[src/rtl/serial_addsub_if.sv]
// serial_addsub_if
// ----------------
// Handshake and operand/result bundle for the bit-serial adder/subtractor.
//
// Signals (all sampled/updated on the rising edge of the owner's clock):
//   start     controller -> unit   request a new operation (honoured only when idle)
//   sub       controller -> unit   0 = add, 1 = subtract; captured with start
//   a, b      controller -> unit   operands; captured with start
//   busy      unit -> controller   high while bits are being processed
//   done      unit -> controller   one-cycle pulse, result/cout/overflow valid
//   result    unit -> controller   sum or difference modulo 2^WIDTH
//   cout      unit -> controller   final carry (subtract: 1 = no borrow)
//   overflow  unit -> controller   two's-complement overflow
//
// Modports: master = controlling top level, slave = serial_addsub.

interface serial_addsub_if #(
  parameter int WIDTH = 4
);

  logic             start;
  logic             sub;
  logic [WIDTH-1:0] a;
  logic [WIDTH-1:0] b;
  logic             busy;
  logic             done;
  logic [WIDTH-1:0] result;
  logic             cout;
  logic             overflow;

  modport master (
    output start, sub, a, b,
    input  busy, done, result, cout, overflow
  );

  modport slave (
    input  start, sub, a, b,
    output busy, done, result, cout, overflow
  );

endinterface

[src/rtl/serial_addsub.sv]
// serial_addsub
// -------------
// Bit-serial adder/subtractor. One full-adder cell and a registered carry
// process one operand bit per clock, LSB first, so an operation takes WIDTH
// shift cycles plus one DONE cycle.
//
// Subtraction is done as A + ~B + 1: B is inverted when captured and the
// carry register is seeded with 1.
//
// Ports:
//   clk      rising-edge system clock
//   reset_n  asynchronous active-low reset
//   bus      serial_addsub_if.slave (start/sub/a/b in; busy/done/result/
//            cout/overflow out, all driven from registers)

module serial_addsub #(
  parameter int WIDTH = 4
) (
  input  logic           clk,
  input  logic           reset_n,
  serial_addsub_if.slave bus
);

  localparam int CW = (WIDTH > 1) ? $clog2(WIDTH) : 1;
  localparam logic [CW-1:0] LAST_BIT = CW'(WIDTH - 1);

  typedef enum logic [1:0] {
    IDLE  = 2'b00,
    SHIFT = 2'b01,
    DONE  = 2'b10
  } state_t;

  // Full-adder sum bit.
  function automatic logic fa_sum(input logic x, input logic y, input logic ci);
    return x ^ y ^ ci;
  endfunction

  // Full-adder carry bit (majority of the three inputs).
  function automatic logic fa_carry(input logic x, input logic y, input logic ci);
    return (x & y) | (x & ci) | (y & ci);
  endfunction

  state_t           state_r;
  state_t           state_n;

  logic [WIDTH-1:0] sa_r;
  logic [WIDTH-1:0] sb_r;
  logic [WIDTH-1:0] res_r;
  logic             carry_r;
  logic [CW-1:0]    cnt_r;
  logic             cout_r;
  logic             ovf_r;
  logic             busy_r;
  logic             done_r;

  logic             accept_s;
  logic             step_s;
  logic             last_s;
  logic             sum_s;
  logic             cy_s;

  assign sum_s = fa_sum(sa_r[0], sb_r[0], carry_r);
  assign cy_s  = fa_carry(sa_r[0], sb_r[0], carry_r);

  // State register.
  always_ff @(posedge clk or negedge reset_n) begin
    if (!reset_n) begin
      state_r <= IDLE;
    end else begin
      state_r <= state_n;
    end
  end

  // Next-state logic and datapath control strobes.
  always_comb begin
    state_n  = state_r;
    accept_s = 1'b0;
    step_s   = 1'b0;
    last_s   = 1'b0;
    case (state_r)
      IDLE: begin
        if (bus.start) begin
          accept_s = 1'b1;
          state_n  = SHIFT;
        end else begin
          state_n  = IDLE;
        end
      end
      SHIFT: begin
        step_s = 1'b1;
        if (cnt_r == LAST_BIT) begin
          last_s  = 1'b1;
          state_n = DONE;
        end else begin
          state_n = SHIFT;
        end
      end
      DONE: begin
        state_n = IDLE;
      end
      default: begin
        state_n = IDLE;
      end
    endcase
  end

  // Handshake outputs registered from the next state so they line up with it.
  always_ff @(posedge clk or negedge reset_n) begin
    if (!reset_n) begin
      busy_r <= 1'b0;
      done_r <= 1'b0;
    end else begin
      busy_r <= (state_n == SHIFT);
      done_r <= (state_n == DONE);
    end
  end

  // Operand shift registers, carry, bit counter, result and flags.
  always_ff @(posedge clk or negedge reset_n) begin
    if (!reset_n) begin
      sa_r    <= '0;
      sb_r    <= '0;
      res_r   <= '0;
      carry_r <= 1'b0;
      cnt_r   <= '0;
      cout_r  <= 1'b0;
      ovf_r   <= 1'b0;
    end else if (accept_s) begin
      sa_r    <= bus.a;
      sb_r    <= bus.sub ? ~bus.b : bus.b;
      carry_r <= bus.sub;
      cnt_r   <= '0;
      res_r   <= '0;
      cout_r  <= 1'b0;
      ovf_r   <= 1'b0;
    end else if (step_s) begin
      // Sum bits enter at the MSB end, so after WIDTH steps bit 0 sits at LSB.
      res_r   <= {sum_s, res_r[WIDTH-1:1]};
      sa_r    <= {1'b0, sa_r[WIDTH-1:1]};
      sb_r    <= {1'b0, sb_r[WIDTH-1:1]};
      carry_r <= cy_s;
      if (last_s) begin
        // During the MSB step carry_r is the carry into the MSB.
        cout_r <= cy_s;
        ovf_r  <= carry_r ^ cy_s;
        cnt_r  <= '0;
      end else begin
        cnt_r  <= cnt_r + CW'(1);
      end
    end
  end

  assign bus.busy     = busy_r;
  assign bus.done     = done_r;
  assign bus.result   = res_r;
  assign bus.cout     = cout_r;
  assign bus.overflow = ovf_r;

endmodule

[src/flat_wrapper.sv]
// flat-port wrapper written by rule: the top's interface ports become plain ports
module serial_addsub_flat 
#(
  parameter int WIDTH = 4
)
  (clk, reset_n, bus_start, bus_sub, bus_a, bus_b, bus_busy, bus_done, bus_result, bus_cout, bus_overflow);
  serial_addsub_if #(.WIDTH(WIDTH)) bus_i ();
  input  logic clk;
  input  logic reset_n;
  input wire logic [$bits(bus_i.start)-1:0] bus_start;
  input wire logic [$bits(bus_i.sub)-1:0] bus_sub;
  input wire logic [$bits(bus_i.a)-1:0] bus_a;
  input wire logic [$bits(bus_i.b)-1:0] bus_b;
  output wire logic [$bits(bus_i.busy)-1:0] bus_busy;
  output wire logic [$bits(bus_i.done)-1:0] bus_done;
  output wire logic [$bits(bus_i.result)-1:0] bus_result;
  output wire logic [$bits(bus_i.cout)-1:0] bus_cout;
  output wire logic [$bits(bus_i.overflow)-1:0] bus_overflow;
  assign bus_i.start = bus_start;
  assign bus_i.sub = bus_sub;
  assign bus_i.a = bus_a;
  assign bus_i.b = bus_b;
  assign bus_busy = bus_i.busy;
  assign bus_done = bus_i.done;
  assign bus_result = bus_i.result;
  assign bus_cout = bus_i.cout;
  assign bus_overflow = bus_i.overflow;
  serial_addsub #(.WIDTH(WIDTH)) u_core (.clk(clk), .reset_n(reset_n), .bus(bus_i));
endmodule
[config.mk]
export PLATFORM = ihp-sg13g2
export DESIGN_NAME = serial_addsub_flat
export DESIGN_NICKNAME = d
export VERILOG_FILES = /design/src/rtl/serial_addsub_if.sv /design/src/rtl/serial_addsub.sv /design/src/flat_wrapper.sv
export SDC_FILE = /design/constraint.sdc
export NUM_CORES = 1
export LEC_CHECK = 0
export ABC_AREA = 1
export BUFFER_PORTS_ARGS = -buffer_cell sg13g2_buf_4
export CAP_MARGIN = 20
export CORE_UTILIZATION = 40
export DETAILED_ROUTE_END_ITERATION = 8
export PLACE_DENSITY = 0.61
export REMOVE_ABC_BUFFERS = 1
export SYNTH_ARGS = -nofsm -noshare
export SYNTH_HDL_FRONTEND = slang
export SYNTH_SLANG_ARGS = --single-unit
[constraint.sdc]
create_clock -name clk -period 0.8 [get_ports clk]
set_input_delay 0.12 -clock clk [delete_from_list [all_inputs] [get_ports clk]]
set_output_delay 0.12 -clock clk [all_outputs]
set_load 0.02 [all_outputs]
# After elaboration in Yosys (flattened, before gate mapping)
# Index checks and enable logic that the tools add are counted.
[op_classes]
addsub = 1
mul = 0
div = 0
n_lt_le_gt_ge = 0
eq_ne = 4
n_shift = 0
mux = 26
bitwise_logic = 9
reduce_logical = 4
[op_table]
columns = ["cell", "n"]
rows = [
  ["$mux 4", 7],
  ["$mux 1", 14],
  ["$mux 2", 4],
  ["$eq 2x1->1 const B", 2],
  ["$eq 2x2->1 const B", 2],
  ["$not 4->4", 1],
  ["$pmux 2 s2", 1],
  ["$reduce_bool 2->1", 2],
  ["$and 1x1->1", 3],
  ["$xor 1x1->1", 3],
  ["$add 2x1->2 const B", 1],
  ["$logic_not 2->1", 1],
  ["$or 1x1->1", 2],
  ["$reduce_and 2->1", 1],
]
[totals]
reg_bits = 21
latchBits = 0
ram_bits = 0
mem_bits_ro = 0
input_bits = 12
output_inout_bits = 8
word_cells = 54
mem_count = 0

# Logic depth before layout (Yosys ltp)
[depth]
word_depth = 7
ltp_mapped = 6
depth_no_buf = 6

# Worst setup path after synthesis
# OpenSTA, ideal clock, no wires.
[synth_timing]
path_type = "register -> register"
start = "register u_core.bus.done (netlist name)"
end = "register u_core.res_r[0], in the netlist u_core.bus.result[0]"
setup_ns = 0.129
arrival_time_ns = 0.645
required_ns = 0.671
setup_slack_ns = 0.025
stages_incl_launch_ff = 7
path_buffers = 0
synth_period_minus_slack_ns = 0.775
path_cell_list = "dfrbpq_1 inv_4 nand2_2 nand2_2 inv_4 nand2_1 o21ai_1"
[synth_rtl]
columns = ["item", "line_no", "source"]
rows = [
  ["end signal: assignment", "serial_addsub.sv:138", "res_r <= {sum_s, res_r[WIDTH-1:1]};"],
  ["end: declaration", "serial_addsub.sv:48", "logic [WIDTH-1:0] res_r;"],
]

==> out/results.tsv <==
metric	value	unit
DP Area	2052	um2
number of warning messages in the yosys log	1	
wire length on Metal3	1315	um
Core ar.	3861	um2
Vias per Instance	5.161	
largest net degree at the start of global routing	9	
Non-Filler Instances	149	
Worst Path Required	0.87	ns
H-tree depth	2	
die width	99.39	um
HP Class	in2reg	
Mean Syn Cell Area	15.50	um2
WP data arrival	0.86	ns
Core Rows	16	
Power, Total	3.718	mW
routed length per instance	20.25	um
Metal4 routed WL	29	um
Die Y-Extent	99.39	um
Leak Pwr	117.5	nW
worst reg2reg startpoint	u_core.bus.done$_DFF_PN0_	
CTS root buffer	buf_2	
dpl hpwl	2268	um
drt drc	0	
Worst Setup End Kind	flop	
vias in the first global route	796	
WL Metal2	1673	um
Top-Level Pins	20	
setup_tns	0	ns
Hold Crit Start	bus_a[3]	
DRT iter0 DRCs	45	
Power Internal	2.631	mW
Hold Vio Cnt, Final	0	
Initial Util	0.4295	
Switching Power	1.087	mW
final setup fails	0	
Num CTS Buffers	5	
clock-pin slew on the worst setup and hold paths	0.06	ns
max-fanout violation count	0	
GP Congestion	0.4638	
ys flop type	dfrbpq_1	
CTS tree	done	
outcome	complete, no violations	
antenna cells	0	
Routed WL	3017	um
ranking of synthesized cells by area	dfrbpq_1 56%, nand2_1 19%, nand3_1 4.9%, o21ai_1 3.8%, inv_1 2.3%	
maximum clock insertion buffer count	2	
Worst-Margin Slew	0.1862	ns
Tapcells	0	
clock tree sinks	19	
uppermost layer routed	Metal4	
Overall Global Routing Usage	0.04873	
die area	9878	um2
via count	769	
Flop pwr share	0.549	
WS Path Type	reg2reg	
Yosys cell types	16	
period utilization	0.9943	
area fraction of the dominant cell type after synthesis	0.5613	
post-route ant nets	0	
initial antenna violation count	0	
#FFs+latches synth	19	
register area share after synthesis	0.5613	
combinational fraction of design power	0.363	
nets@finish	162	
switch share	0.2923	
Pins Over Slew Limit	0	
later-pin clock latency in the skew report	0.19	ns
DP Cell Count	135	
Startpoint Class	flop	
fill count	217	
crit path time final	0.7954	ns
Max-slew headroom	0.9257	
crit path max fanout	6	
peak supply drop	25.22	mV
synthesized instance count	107	
first-pass GRT wire length	4860	um
port buffer count	19	
crit path from	u_core.bus.done$_DFF_PN0_	
Worst Clk Skew	0.01019	ns
GRT overflow	0	
PD cells	1701	nW/um2
cell taking the most area after synthesis	dfrbpq_1	
RSZ-0062 raised after global routing	yes	
FMAX	1257	MHz
mapped cell area	1658	um2
Max-Cap Viols	0	
most common cell in the netlist	nand2_1	
most frequent cells after synthesis	43 x nand2_1, 19 x dfrbpq_1, 9 x nand3_1, 7 x inv_1, 7 x o21ai_1	
drt first pass iters	4	
layout cell share with drive strength beyond 1	0.3087	
Clock power frac	0.088	
Final Cell Area	2186	um2
P&R area growth vs syn	31.84	%
==> power groups by stage <==
stage	Clock (mW)	Combinational (mW)	Sequential, mW
after detailed placement	0	1.25	2.07
after floorplan	0	0.592	2.11
after global placement	0	1.25	2.05
after CTS	0.334	1.28	2.04
final	0.328	1.35	2.04
after global routing	0.381	1.49	2.08
==> cell families after synthesis <==
kind of cell / share of synthesized area
xor gates and xnor gates: 0.03501
buffers and inverters: 0.04705
AOI/OAI and AO/OA: 0.04923
DFF: 0.5613
and+or+nand+nor: 0.3074
==> path summary, 6_finish.rpt <==
kind | endpoint | slack (ns) | cells after the start
worst max-delay path | u_core.sb_r[3]$_DFFE_PN0P_ | 0.005 | 5
worst min-delay path | u_core.sa_r[3]$_DFFE_PN0P_ | 0.09 | 3
worst max register to register | u_core.sb_r[3]$_DFFE_PN0P_ | 0.005 | 5
worst min register to register | u_core.bus.result[0]$_DFFE_PN0P_ | 0.30 | 2
max in group asynchronous | u_core.sa_r[0]$_DFFE_PN0P_ | 0.48 | 2
min in group asynchronous | u_core.sa_r[1]$_DFFE_PN0P_ | 0.12 | 1
==> worst max-delay path: stages (launching register included) <==
cell and delay, ns:
dfrbpq_2 0.21, buf_1 0.07, nor3_2 0.16, buf_8 0.14, nand2_1 0.05, o21ai_1 0.04
==> cell type report <==
class                      count  area, um2  share of cell area
clock inverter                 1      5.443            0.002490
sequential                    19      934.4              0.4274
timing repair buffer          36      455.4              0.2083
clock buffer                   5      45.36             0.02075
multi-input combinational     77      667.7              0.3054
inverter                      11      78.02             0.03568
==> metrics by stage <==
stage | utilization | setup slack (ns) | hold WS [ns]
4_1_cts | 0.5512 | 0.003811 | 0.08930
3_5_place_dp | 0.5315 | -0.02496 | 0.2864
6_report | 0.5663 | 0.004557 | 0.08812
3_3_place_gp | 0.5315 | -0.02759 | 0.2819
2_1_floorplan | - | 0.02526 | 0.2170
5_1_grt | 0.5663 | -0.04396 | 0.06766
==> per-layer routing <==
metal / vias to the layer above / global-route usage
Metal3: 6 / 0.07783
Metal5: - / 0
Metal2: 327 / 0.1225
Metal4: 0 / 0
Metal1: 436 / -
==> flip-flops by register name, indices dropped and copies added (netlist names), 2 cells and up <==
name / cells
u_core.bus.result: 4
u_core.cnt_r: 2
u_core.sa_r: 4
u_core.sb_r: 4
==> what timing repair did <==
item	CTS	global route
setup buffers	4	5
gates resized for setup	2	6
endpoints found under the setup margin	3	15
hold endpoints to repair	0	0
hold buffers	0	0
pin swaps	3	9
==> placed cells by master, fill, tap and decap left out <==
cell type  synthesis  final
nand2_1           43     39
nand4_1            2      2
xor2_1             2      2
inv_1              7      8
nor3_2             1      1
xnor2_1            2      2
inv_2              1      1
buf_1              0     10
buf_8              0      3
buf_4              0     19
dfrbpq_1          19     17
inv_4              3      3
nor2_2             1      2
o21ai_1            7      7
buf_2              0      9
nand2_2            2      6
dfrbpq_2           0      2
nor2_1             5      4
a21oi_1            2      2
nand3_1            9      9
nand2b_1           1      1
(Power assumes the default switching activity.)
